--- src/rtl/fp_mul_pkg.sv ---
// fp_mul_pkg: shared types and constants for the fp_mul_pipe slice.
//   fp_class_e       operand class (zero, normal, infinity, NaN)
//   FLG_*            bit positions inside the 4-bit exception flag vector
//   fp_bias()        exponent bias for a given exponent width
//   fp_qnan()        canonical quiet NaN pattern, LSB-aligned in 128 bits
package fp_mul_pkg;

    typedef enum logic [1:0] {
        CLS_ZERO = 2'd0,
        CLS_NORM = 2'd1,
        CLS_INF  = 2'd2,
        CLS_NAN  = 2'd3
    } fp_class_e;

    localparam int unsigned FLG_INV = 3;
    localparam int unsigned FLG_OVF = 2;
    localparam int unsigned FLG_UNF = 1;
    localparam int unsigned FLG_INX = 0;

    function automatic int unsigned fp_bias(input int unsigned exp_w);
        return (2 ** (exp_w - 1)) - 1;
    endfunction

    // {0, all-ones exponent, fraction MSB set}; callers truncate to their width.
    function automatic logic [127:0] fp_qnan(input int unsigned exp_w,
                                             input int unsigned man_w);
        logic [127:0] r;
        r = '0;
        for (int unsigned i = 0; i < exp_w; i++) begin
            r[man_w + i] = 1'b1;
        end
        r[man_w - 1] = 1'b1;
        return r;
    endfunction

endpackage

--- src/rtl/fp_mul_pipe_if.sv ---
// fp_mul_pipe_if: operand/result handshake bundle for fp_mul_pipe.
//   in_valid/in_ready/a/b                 operand side
//   out_valid/out_ready/out_data/out_flags result side
//   master: operand producer + result consumer; slave: the multiplier.
interface fp_mul_pipe_if #(
    parameter int unsigned EXP_W = 8,
    parameter int unsigned MAN_W = 23
);
    localparam int unsigned W = 1 + EXP_W + MAN_W;

    logic         in_valid;
    logic         in_ready;
    logic [W-1:0] a;
    logic [W-1:0] b;
    logic         out_valid;
    logic         out_ready;
    logic [W-1:0] out_data;
    logic [3:0]   out_flags;

    modport master (
        output in_valid, a, b, out_ready,
        input  in_ready, out_valid, out_data, out_flags
    );

    modport slave (
        input  in_valid, a, b, out_ready,
        output in_ready, out_valid, out_data, out_flags
    );

endinterface

--- src/rtl/fp_mul_pipe_unpack.sv ---
// fp_unpack: combinational split of a packed {sign, exp, frac} operand and
// classification into zero / normal / infinity / NaN. Subnormals (exp == 0)
// are reported as zero.
//   i_op    packed operand
//   o_sign  sign bit
//   o_exp   biased exponent field
//   o_frac  stored fraction (hidden bit not included)
//   o_cls   operand class
module fp_unpack
    import fp_mul_pkg::*;
#(
    parameter int unsigned EXP_W = 8,
    parameter int unsigned MAN_W = 23
) (
    input  logic [EXP_W+MAN_W:0] i_op,
    output logic                 o_sign,
    output logic [EXP_W-1:0]     o_exp,
    output logic [MAN_W-1:0]     o_frac,
    output fp_class_e            o_cls
);

    assign o_sign = i_op[EXP_W+MAN_W];
    assign o_exp  = i_op[MAN_W +: EXP_W];
    assign o_frac = i_op[MAN_W-1:0];

    always_comb begin
        o_cls = CLS_NORM;
        if (o_exp == '0) begin
            o_cls = CLS_ZERO;
        end else if (o_exp == '1) begin
            o_cls = (o_frac == '0) ? CLS_INF : CLS_NAN;
        end
    end

endmodule

--- src/rtl/fp_mul_pipe.sv ---
// fp_mul_pipe: 4-stage pipelined floating-point multiplier, round to nearest
// even, subnormals flushed to zero, canonical qNaN on invalid operations.
//   clk, reset      clock, asynchronous active-low reset
//   bus (slave)     in_valid/in_ready/a/b, out_valid/out_ready/out_data/out_flags
//                   out_flags = {invalid, overflow, underflow, inexact}
// Optional (FP_MUL_STICKY_FLAGS_EN defined):
//   clr_flags       clear accumulated flags (this cycle's handshake still lands)
//   sticky_flags    OR of out_flags over every accepted result
// Stages: S1 classify + exponent sum, S2 significand product,
//         S3 normalise + round, S4 special-case pack into output registers.
module fp_mul_pipe
    import fp_mul_pkg::*;
#(
    parameter int unsigned EXP_W = 8,
    parameter int unsigned MAN_W = 23
) (
    input  logic        clk,
    input  logic        reset,
`ifdef FP_MUL_STICKY_FLAGS_EN
    input  logic        clr_flags,
    output logic [3:0]  sticky_flags,
`endif
    fp_mul_pipe_if.slave bus
);

    localparam int unsigned W  = 1 + EXP_W + MAN_W;
    localparam int unsigned EW = EXP_W + 2;
    localparam int unsigned SW = MAN_W + 1;
    localparam int unsigned PW = 2 * SW;

    localparam logic [W-1:0]  QNAN = W'(fp_qnan(EXP_W, MAN_W));
    localparam logic [EW-1:0] BIAS = EW'(fp_bias(EXP_W));
    localparam logic [EW-1:0] EMAX = EW'((2 ** EXP_W) - 1);

    // Single advance enable: every stage moves together or holds together.
    logic w_adv;
    assign w_adv       = !bus.out_valid || bus.out_ready;
    assign bus.in_ready = w_adv;

    // ---------------- S1: unpack / classify ----------------
    logic             w_sa, w_sb;
    logic [EXP_W-1:0] w_ea, w_eb;
    logic [MAN_W-1:0] w_fa, w_fb;
    fp_class_e        w_ca, w_cb;
    logic [EW-1:0]    w_e1;

    fp_unpack #(.EXP_W(EXP_W), .MAN_W(MAN_W)) u_unpack_a (
        .i_op(bus.a), .o_sign(w_sa), .o_exp(w_ea), .o_frac(w_fa), .o_cls(w_ca)
    );

    fp_unpack #(.EXP_W(EXP_W), .MAN_W(MAN_W)) u_unpack_b (
        .i_op(bus.b), .o_sign(w_sb), .o_exp(w_eb), .o_frac(w_fb), .o_cls(w_cb)
    );

    // Two's-complement exponent; the two extra bits hold the sign and the
    // carry so both overflow and "<= 0" can be read off directly later.
    assign w_e1 = {2'b00, w_ea} + {2'b00, w_eb} - BIAS;

    logic            r_s1_valid, r_s1_sign;
    fp_class_e       r_s1_ca, r_s1_cb;
    logic [EW-1:0]   r_s1_e;
    logic [SW-1:0]   r_s1_ma, r_s1_mb;

    always_ff @(posedge clk or negedge reset) begin
        if (!reset) begin
            r_s1_valid <= 1'b0;
            r_s1_sign  <= 1'b0;
            r_s1_ca    <= CLS_ZERO;
            r_s1_cb    <= CLS_ZERO;
            r_s1_e     <= '0;
            r_s1_ma    <= '0;
            r_s1_mb    <= '0;
        end else if (w_adv) begin
            r_s1_valid <= bus.in_valid;
            r_s1_sign  <= w_sa ^ w_sb;
            r_s1_ca    <= w_ca;
            r_s1_cb    <= w_cb;
            r_s1_e     <= w_e1;
            r_s1_ma    <= {1'b1, w_fa};
            r_s1_mb    <= {1'b1, w_fb};
        end
    end

    // ---------------- S2: significand product ----------------
    logic            r_s2_valid, r_s2_sign;
    fp_class_e       r_s2_ca, r_s2_cb;
    logic [EW-1:0]   r_s2_e;
    logic [PW-1:0]   r_s2_prod;

    always_ff @(posedge clk or negedge reset) begin
        if (!reset) begin
            r_s2_valid <= 1'b0;
            r_s2_sign  <= 1'b0;
            r_s2_ca    <= CLS_ZERO;
            r_s2_cb    <= CLS_ZERO;
            r_s2_e     <= '0;
            r_s2_prod  <= '0;
        end else if (w_adv) begin
            r_s2_valid <= r_s1_valid;
            r_s2_sign  <= r_s1_sign;
            r_s2_ca    <= r_s1_ca;
            r_s2_cb    <= r_s1_cb;
            r_s2_e     <= r_s1_e;
            r_s2_prod  <= PW'(r_s1_ma) * PW'(r_s1_mb);
        end
    end

    // ---------------- S3: normalise and round ----------------
    // w_norm drops the leading one, so its top MAN_W bits are the fraction
    // whichever way the product was aligned.
    logic [PW-2:0]    w_norm;
    logic [EW-1:0]    w_e3a, w_e3;
    logic [MAN_W-1:0] w_frac_t, w_frac3;
    logic             w_g, w_r, w_s, w_up;
    logic [SW:0]      w_sig;

    always_comb begin
        if (r_s2_prod[PW-1]) begin
            w_norm = r_s2_prod[PW-2:0];
            w_e3a  = r_s2_e + EW'(1);
        end else begin
            w_norm = {r_s2_prod[PW-3:0], 1'b0};
            w_e3a  = r_s2_e;
        end
        w_frac_t = w_norm[PW-2 -: MAN_W];
        w_g      = w_norm[PW-2-MAN_W];
        w_r      = w_norm[PW-3-MAN_W];
        w_s      = |w_norm[PW-4-MAN_W:0];
        w_up     = w_g & (w_r | w_s | w_frac_t[0]);
        w_sig    = {2'b01, w_frac_t} + (SW+1)'(w_up);
        if (w_sig[SW]) begin
            w_frac3 = w_sig[MAN_W:1];
            w_e3    = w_e3a + EW'(1);
        end else begin
            w_frac3 = w_sig[MAN_W-1:0];
            w_e3    = w_e3a;
        end
    end

    logic             r_s3_valid, r_s3_sign, r_s3_inx;
    fp_class_e        r_s3_ca, r_s3_cb;
    logic [EW-1:0]    r_s3_e;
    logic [MAN_W-1:0] r_s3_frac;

    always_ff @(posedge clk or negedge reset) begin
        if (!reset) begin
            r_s3_valid <= 1'b0;
            r_s3_sign  <= 1'b0;
            r_s3_inx   <= 1'b0;
            r_s3_ca    <= CLS_ZERO;
            r_s3_cb    <= CLS_ZERO;
            r_s3_e     <= '0;
            r_s3_frac  <= '0;
        end else if (w_adv) begin
            r_s3_valid <= r_s2_valid;
            r_s3_sign  <= r_s2_sign;
            r_s3_inx   <= w_g | w_r | w_s;
            r_s3_ca    <= r_s2_ca;
            r_s3_cb    <= r_s2_cb;
            r_s3_e     <= w_e3;
            r_s3_frac  <= w_frac3;
        end
    end

    // ---------------- S4: special-case pack ----------------
    logic [W-1:0] w_data4;
    logic [3:0]   w_flags4;
    logic         w_any_nan, w_any_inf, w_any_zero;

    always_comb begin
        w_any_nan  = (r_s3_ca == CLS_NAN)  || (r_s3_cb == CLS_NAN);
        w_any_inf  = (r_s3_ca == CLS_INF)  || (r_s3_cb == CLS_INF);
        w_any_zero = (r_s3_ca == CLS_ZERO) || (r_s3_cb == CLS_ZERO);
        w_data4    = '0;
        w_flags4   = '0;
        if (w_any_nan || (w_any_inf && w_any_zero)) begin
            w_data4           = QNAN;
            w_flags4[FLG_INV] = 1'b1;
        end else if (w_any_inf) begin
            w_data4 = {r_s3_sign, {EXP_W{1'b1}}, {MAN_W{1'b0}}};
        end else if (w_any_zero) begin
            w_data4 = {r_s3_sign, {(W-1){1'b0}}};
        end else if (!r_s3_e[EW-1] && (r_s3_e >= EMAX)) begin
            w_data4           = {r_s3_sign, {EXP_W{1'b1}}, {MAN_W{1'b0}}};
            w_flags4[FLG_OVF] = 1'b1;
            w_flags4[FLG_INX] = 1'b1;
        end else if (r_s3_e[EW-1] || (r_s3_e == '0)) begin
            w_data4           = {r_s3_sign, {(W-1){1'b0}}};
            w_flags4[FLG_UNF] = 1'b1;
            w_flags4[FLG_INX] = 1'b1;
        end else begin
            w_data4           = {r_s3_sign, r_s3_e[EXP_W-1:0], r_s3_frac};
            w_flags4[FLG_INX] = r_s3_inx;
        end
    end

    logic         r_s4_valid;
    logic [W-1:0] r_s4_data;
    logic [3:0]   r_s4_flags;

    always_ff @(posedge clk or negedge reset) begin
        if (!reset) begin
            r_s4_valid <= 1'b0;
            r_s4_data  <= '0;
            r_s4_flags <= '0;
        end else if (w_adv) begin
            r_s4_valid <= r_s3_valid;
            r_s4_data  <= w_data4;
            r_s4_flags <= w_flags4;
        end
    end

    assign bus.out_valid = r_s4_valid;
    assign bus.out_data  = r_s4_data;
    assign bus.out_flags = r_s4_flags;

`ifdef FP_MUL_STICKY_FLAGS_EN
    // Clear and a same-cycle handshake combine so that result's flags survive.
    logic [3:0] r_sticky;
    logic       w_hs;

    assign w_hs = r_s4_valid && bus.out_ready;

    always_ff @(posedge clk or negedge reset) begin
        if (!reset) begin
            r_sticky <= '0;
        end else begin
            r_sticky <= (clr_flags ? 4'b0000 : r_sticky) | (w_hs ? r_s4_flags : 4'b0000);
        end
    end

    assign sticky_flags = r_sticky;
`endif

endmodule

--- src/flat_wrapper.sv ---
// flat-port wrapper written by rule: the top's interface ports become plain ports
module fp_mul_pipe_flat import fp_mul_pkg::*;
#(
    parameter int unsigned EXP_W = 8,
    parameter int unsigned MAN_W = 23
)
  (clk, reset, bus_in_valid, bus_a, bus_b, bus_out_ready, bus_in_ready, bus_out_valid, bus_out_data, bus_out_flags);
  fp_mul_pipe_if #(.EXP_W(EXP_W), .MAN_W(MAN_W)) bus_i ();
  input  logic clk;
  input  logic reset;
  input wire logic [$bits(bus_i.in_valid)-1:0] bus_in_valid;
  input wire logic [$bits(bus_i.a)-1:0] bus_a;
  input wire logic [$bits(bus_i.b)-1:0] bus_b;
  input wire logic [$bits(bus_i.out_ready)-1:0] bus_out_ready;
  output wire logic [$bits(bus_i.in_ready)-1:0] bus_in_ready;
  output wire logic [$bits(bus_i.out_valid)-1:0] bus_out_valid;
  output wire logic [$bits(bus_i.out_data)-1:0] bus_out_data;
  output wire logic [$bits(bus_i.out_flags)-1:0] bus_out_flags;
  assign bus_i.in_valid = bus_in_valid;
  assign bus_i.a = bus_a;
  assign bus_i.b = bus_b;
  assign bus_i.out_ready = bus_out_ready;
  assign bus_in_ready = bus_i.in_ready;
  assign bus_out_valid = bus_i.out_valid;
  assign bus_out_data = bus_i.out_data;
  assign bus_out_flags = bus_i.out_flags;
  fp_mul_pipe #(.EXP_W(EXP_W), .MAN_W(MAN_W)) u_core (.clk(clk), .reset(reset), .bus(bus_i));
endmodule
--- config.mk ---
export PLATFORM = asap7
export DESIGN_NAME = fp_mul_pipe_flat
export DESIGN_NICKNAME = d
export VERILOG_FILES = /design/src/rtl/fp_mul_pkg.sv /design/src/rtl/fp_mul_pipe_if.sv /design/src/rtl/fp_mul_pipe_unpack.sv /design/src/rtl/fp_mul_pipe.sv /design/src/flat_wrapper.sv
export SDC_FILE = /design/constraint.sdc
export NUM_CORES = 2
export LEC_CHECK = 0
export ABC_AREA = 1
export BUFFER_PORTS_ARGS = -buffer_cell BUFx2_ASAP7_75t_R
export CORE_MARGIN = 1
export CORE_UTILIZATION = 60
export CORNER = BC
export DETAILED_ROUTE_END_ITERATION = 7
export PLACE_DENSITY = 0.88
export SLEW_MARGIN = 25
export SYNTH_ARGS = -nofsm -noshare
export SYNTH_HDL_FRONTEND = slang
export SYNTH_SLANG_ARGS = --single-unit
--- constraint.sdc ---
# times in ps, capacitances in fF
create_clock -name clk -period 1573 [get_ports clk]
set_clock_uncertainty 10 [all_clocks]
set_input_delay 235.95 -clock clk [delete_from_list [all_inputs] [get_ports clk]]
set_output_delay 235.95 -clock clk [all_outputs]
set_load 0.5 [all_outputs]
==> run_summary.xml <==
<?xml version="1.0" encoding="UTF-8"?>
<metrics>
  <group name="clocking">
    <metric name="cts_resized" unit="">0</metric>
    <metric name="postCtsHoldBufs" unit="">0</metric>
    <metric name="depth_of_the_cts_h_tree" unit="">1</metric>
    <metric name="cts.sinks" unit="">204</metric>
    <metric name="cts_made_buffers" unit="">13</metric>
    <metric name="clock_tree_from_tritoncts" unit="">done</metric>
    <metric name="buffer_count_from_post_cts_setup_fixing" unit="">0</metric>
    <metric name="clock_tree.buffer_depth" unit="">3</metric>
    <metric name="clkTransAtPathRegs" unit="ps">16</metric>
    <metric name="root_buffer_cell" unit="">BUFx8_ASAP7_75t_R</metric>
    <metric name="clk-insertion-delay-late" unit="ps">67</metric>
  </group>
  <group name="finish">
    <metric name="regArea" unit="um^2">77.3</metric>
    <metric name="final_layout_size_suffix_gt1_share" unit="%">15.5</metric>
    <metric name="multi_input_comb_area" unit="um^2">284</metric>
    <metric name="final_nets" unit="">4473</metric>
    <metric name="fill_cells" unit="">3298</metric>
    <metric name="antennaDiodeCount" unit="">0</metric>
    <metric name="area.growth.synth_to_final" unit="%">4.27</metric>
  </group>
  <group name="drt">
    <metric name="wirelength" unit="mm">8.34</metric>
    <metric name="antenna_left" unit="">0</metric>
    <metric name="dr.first_iter.drc_count" unit="">776</metric>
    <metric name="firstDrtPassIters" unit="">5</metric>
    <metric name="detail_route.vias_per_cell" unit="">6.87</metric>
    <metric name="route.vias.total" unit="">28700</metric>
    <metric name="wire_per_inst" unit="um">2.00</metric>
    <metric name="drc_errors" unit="">0</metric>
  </group>
  <group name="critical_path">
    <metric name="cp_slowest_cell" unit="">DFFASRHQNx1_ASAP7_75t_R</metric>
    <metric name="timing.rr.start" unit="">u_core.r_s1_mb[9]</metric>
    <metric name="crit_chain" unit="">INVx1, NAND2x1, FAx1, FAx1, INVx1, FAx1, INVx1, FAx1, INVx1, FAx1, INVx1, FAx1, INVx1, FAx1, XOR2x2, AO21x1, AO21x1, AO21x1, AO221x1, AO21x1, XOR2x2, AO21x1</metric>
    <metric name="startpoint_type" unit="">register</metric>
    <metric name="cp_num_buf_inv" unit="">6</metric>
    <metric name="startpoint" unit="">u_core.r_s1_mb[9]</metric>
    <metric name="top_cell_family_by_delay_on_the_critical_path" unit="">adder cells</metric>
    <metric name="critPathMostFrequentCell" unit="">FAx1_ASAP7_75t_R</metric>
    <metric name="path_max_fanout" unit="">24</metric>
    <metric name="critical_path.endpoint_type" unit="">register</metric>
    <metric name="cp_data_required_time" unit="ps">1615</metric>
    <metric name="crit_type" unit="">reg2reg</metric>
    <metric name="crit_path_max_incr_delay" unit="ps">130</metric>
    <metric name="worstPathArrival" unit="ps">803</metric>
  </group>
  <group name="sta">
    <metric name="setup_violations" unit="">0</metric>
    <metric name="setup_total_negative_slack" unit="ps">0</metric>
    <metric name="period_minus_slack" unit="ps">761</metric>
    <metric name="slew_violations" unit="">0</metric>
    <metric name="unrepaired_setup_endpoints_after_global_routing" unit="">no</metric>
    <metric name="maxSlewHeadroom" unit="%">23.9</metric>
    <metric name="worst_pin_slew" unit="ps">244</metric>
    <metric name="fmax" unit="MHz">1310</metric>
    <metric name="layout_worst_path_cycle_share" unit="%">48.4</metric>
    <metric name="report.final.hold_viol_count" unit="">0</metric>
  </group>
  <group name="run_status">
    <metric name="status" unit="">completed</metric>
  </group>
  <group name="yosys">
    <metric name="synth_comb_area_leader" unit="">simple AND/OR/NAND/NOR gates</metric>
    <metric name="yosys.area_share.xor_xnor" unit="%">8.51</metric>
    <metric name="synth-adder-area-share" unit="%">23.2</metric>
    <metric name="syn_area_per_cell" unit="um^2">0.112</metric>
    <metric name="netlist-cell-type-count" unit="">43</metric>
    <metric name="yosysSeqAreaShare" unit="%">18.3</metric>
    <metric name="mapped_cells" unit="">3765</metric>
    <metric name="ys_warn_count" unit="">1</metric>
    <metric name="yosys_register_bits" unit="">204</metric>
    <metric name="synth_compound_gate_area_share" unit="%">11.7</metric>
    <metric name="post_synth_and_or_nand_nor_area_fraction" unit="%">23.9</metric>
    <metric name="mappedNetlistArea" unit="um^2">423</metric>
  </group>
  <group name="place">
    <metric name="detailed_place_hpwl" unit="mm">6.60</metric>
    <metric name="gpl_congestion" unit="">0.601</metric>
    <metric name="place.port_buffers" unit="">105</metric>
  </group>
  <group name="floorplan">
    <metric name="die_width" unit="um">28.5</metric>
    <metric name="floorplan.die.height" unit="um">28.5</metric>
    <metric name="number_of_placement_rows" unit="">97</metric>
    <metric name="coreArea" unit="um^2">693</metric>
    <metric name="floorplan.io_pins" unit="">106</metric>
    <metric name="die_area" unit="um^2">814</metric>
    <metric name="initial_core_util" unit="%">61.0</metric>
  </group>
  <group name="global_routing">
    <metric name="grt_util_all_layers" unit="%">12.6</metric>
    <metric name="grt_pass1_wl" unit="mm">13.7</metric>
    <metric name="grt_start_max_net_pins" unit="">123</metric>
    <metric name="number_of_global_route_vias_before_repair" unit="">27800</metric>
    <metric name="grt_overflow" unit="">0</metric>
  </group>
  <group name="hold_path">
    <metric name="worst_hold_path_type" unit="">reg2reg</metric>
    <metric name="launch_instance_of_the_worst_min_delay_path" unit="">u_core.r_s2_prod[7]</metric>
  </group>
  <group name="flow_run">
    <metric name="drv_cap" unit="">0</metric>
  </group>
</metrics>
cells in the mapped netlist:
cell type	number	area, um^2
OAI21x1_ASAP7_75t_R	63	7.35
BUFx3_ASAP7_75t_R	5	0.437
AND2x4_ASAP7_75t_R	1	0.146
BUFx2_ASAP7_75t_R	188	13.7
AND3x4_ASAP7_75t_R	1	0.204
NAND3x1_ASAP7_75t_R	14	2.25
XNOR2x1_ASAP7_75t_R	1	0.175
NOR3x2_ASAP7_75t_R	1	0.292
AND4x1_ASAP7_75t_R	10	1.02
AOI22x1_ASAP7_75t_R	12	1.75
NAND2x1_ASAP7_75t_R	80	7.00
NOR2x2_ASAP7_75t_R	8	1.17
BUFx6f_ASAP7_75t_R	4	0.583
AOI21x1_ASAP7_75t_R	49	5.72
OAI22x1_ASAP7_75t_R	7	1.02
AOI211x1_ASAP7_75t_R	1	0.175
MAJx2_ASAP7_75t_R	2	0.262
XNOR2x2_ASAP7_75t_R	21	3.37
OA21x2_ASAP7_75t_R	31	3.16
DFFASRHQNx1_ASAP7_75t_R	204	77.3
OA211x2_ASAP7_75t_R	3	0.350
OR3x1_ASAP7_75t_R	1	0.0875
AO21x1_ASAP7_75t_R	270	23.6
NOR3x1_ASAP7_75t_R	5	0.802
AO221x1_ASAP7_75t_R	5	0.729
OR4x1_ASAP7_75t_R	11	1.12
XOR2x2_ASAP7_75t_R	201	32.2
AND3x2_ASAP7_75t_R	1	0.102
NAND2x2_ASAP7_75t_R	2	0.292
INVx2_ASAP7_75t_R	2	0.117
TIEHIx1_ASAP7_75t_R	1	0.0437
AND3x1_ASAP7_75t_R	51	4.46
AO31x2_ASAP7_75t_R	1	0.233
AND5x1_ASAP7_75t_R	8	0.933
INVx1_ASAP7_75t_R	1049	45.9
OR5x1_ASAP7_75t_R	3	0.350
FAx1_ASAP7_75t_R	479	97.8
XOR2x1_ASAP7_75t_R	1	0.175
AND2x2_ASAP7_75t_R	163	14.3
NOR2x1_ASAP7_75t_R	753	65.9
BUFx12f_ASAP7_75t_R	1	0.262
OR2x2_ASAP7_75t_R	7	0.612
AO32x1_ASAP7_75t_R	44	5.13
worst reg2reg max path, stage by stage (launching register included):
cell,delay [ps]
DFFASRHQNx1_ASAP7_75t_R,130
INVx1_ASAP7_75t_R,61
NAND2x1_ASAP7_75t_R,27
FAx1_ASAP7_75t_R,49
FAx1_ASAP7_75t_R,37
INVx1_ASAP7_75t_R,15
FAx1_ASAP7_75t_R,31
INVx1_ASAP7_75t_R,13
FAx1_ASAP7_75t_R,35
INVx1_ASAP7_75t_R,16
FAx1_ASAP7_75t_R,30
INVx1_ASAP7_75t_R,14
FAx1_ASAP7_75t_R,43
INVx1_ASAP7_75t_R,17
FAx1_ASAP7_75t_R,53
XOR2x2_ASAP7_75t_R,37
AO21x1_ASAP7_75t_R,21
AO21x1_ASAP7_75t_R,20
AO21x1_ASAP7_75t_R,18
AO221x1_ASAP7_75t_R,19
AO21x1_ASAP7_75t_R,17
XOR2x2_ASAP7_75t_R,23
AO21x1_ASAP7_75t_R,13
area by class of cell:
type,instances,share of cell area (%)
clock buffer,17,0.936
tap,243,1.61
clock inverter,4,0.169
timing repair buffer,141,2.75
sequential,204,17.6
inverter,1051,10.4
multi-input combinational,2311,64.5
tie,204,2.03
metal layers:
| layer | global-route usage [%] | up-vias | wire length, um |
|---|---|---|---|
| M7 | 0 | - | 0 |
| M6 | 0 | 0 | 9 |
| M5 | 1.53 | 6 | 173 |
| M4 | 4.04 | 195 | 1350 |
| M3 | 27.2 | 2399 | 4380 |
| M2 | 28.6 | 16100 | 2420 |
| M1 | - | 9980 | - |
placed cells by master, fill, tap and decap left out, types with 21 or more instances in the layout:
master and n:
AND3x1_ASAP7_75t_R 51, OAI21x1_ASAP7_75t_R 63, XNOR2x2_ASAP7_75t_R 21, FAx1_ASAP7_75t_R 479, TIEHIx1_ASAP7_75t_R 204, NAND2x1_ASAP7_75t_R 80
AND2x2_ASAP7_75t_R 163, INVx1_ASAP7_75t_R 1048, BUFx2_ASAP7_75t_R 107, AO21x1_ASAP7_75t_R 270, AO32x1_ASAP7_75t_R 44, AOI21x1_ASAP7_75t_R 49
DFFASRHQNx1_ASAP7_75t_R 204, XOR2x2_ASAP7_75t_R 201, NOR2x1_ASAP7_75t_R 752, BUFx3_ASAP7_75t_R 21, OA21x2_ASAP7_75t_R 31
per-stage QoR:
stage	area [um^2]	worst slack, ps	util, %	instances	hold slack, ps
final	441	812	63.6	4175	27.6
after global routing	441	786	63.6	4175	28.1
after CTS	438	823	63.2	4161	27.6
after detailed placement	433	827	62.5	4140	27.4
after global placement	433	834	62.5	4140	27.0
after floorplan	431	898	-	3968	25.8
logic make-up after synthesis:
kind of cell	after synthesis
other	1
flip-flops	204
AO/OA/AOI/OAI	486
buffers and inverters	1249
XOR/XNOR	224
adder cells (fa/ha/maj)	481
AND/OR/NAND/NOR	1120
worst paths after layout:
kind                                                to  slack (ps)  depth (start not counted)
worst min-delay path               u_core.r_s2_prod[7]          28                          1
min in group asynchronous       u_core.bus.out_data[5]         162                          1
worst min register to register     u_core.r_s2_prod[7]          28                          1
max in group asynchronous         u_core.r_s2_prod[10]        1281                          2
worst max register to register    u_core.r_s2_prod[41]         812                         22
worst max-delay path              u_core.r_s2_prod[41]         812                         22
flip-flops by register name, summed over array words and instances, names as in the netlist, 2 cells and up:
signal	count
u_core.bus.out_data	32
u_core.bus.out_flags	4
u_core.r_s1_ca	2
u_core.r_s1_cb	2
u_core.r_s1_e	10
u_core.r_s1_ma	23
u_core.r_s1_mb	24
u_core.r_s2_ca	2
u_core.r_s2_cb	2
u_core.r_s2_e	10
u_core.r_s2_prod	48
u_core.r_s3_ca	2
u_core.r_s3_cb	2
u_core.r_s3_e	10
u_core.r_s3_frac	23
Power is left out: the tool's default activity adds up to more than one toggle a clock period on the data nets, which glitch-free logic cannot reach.
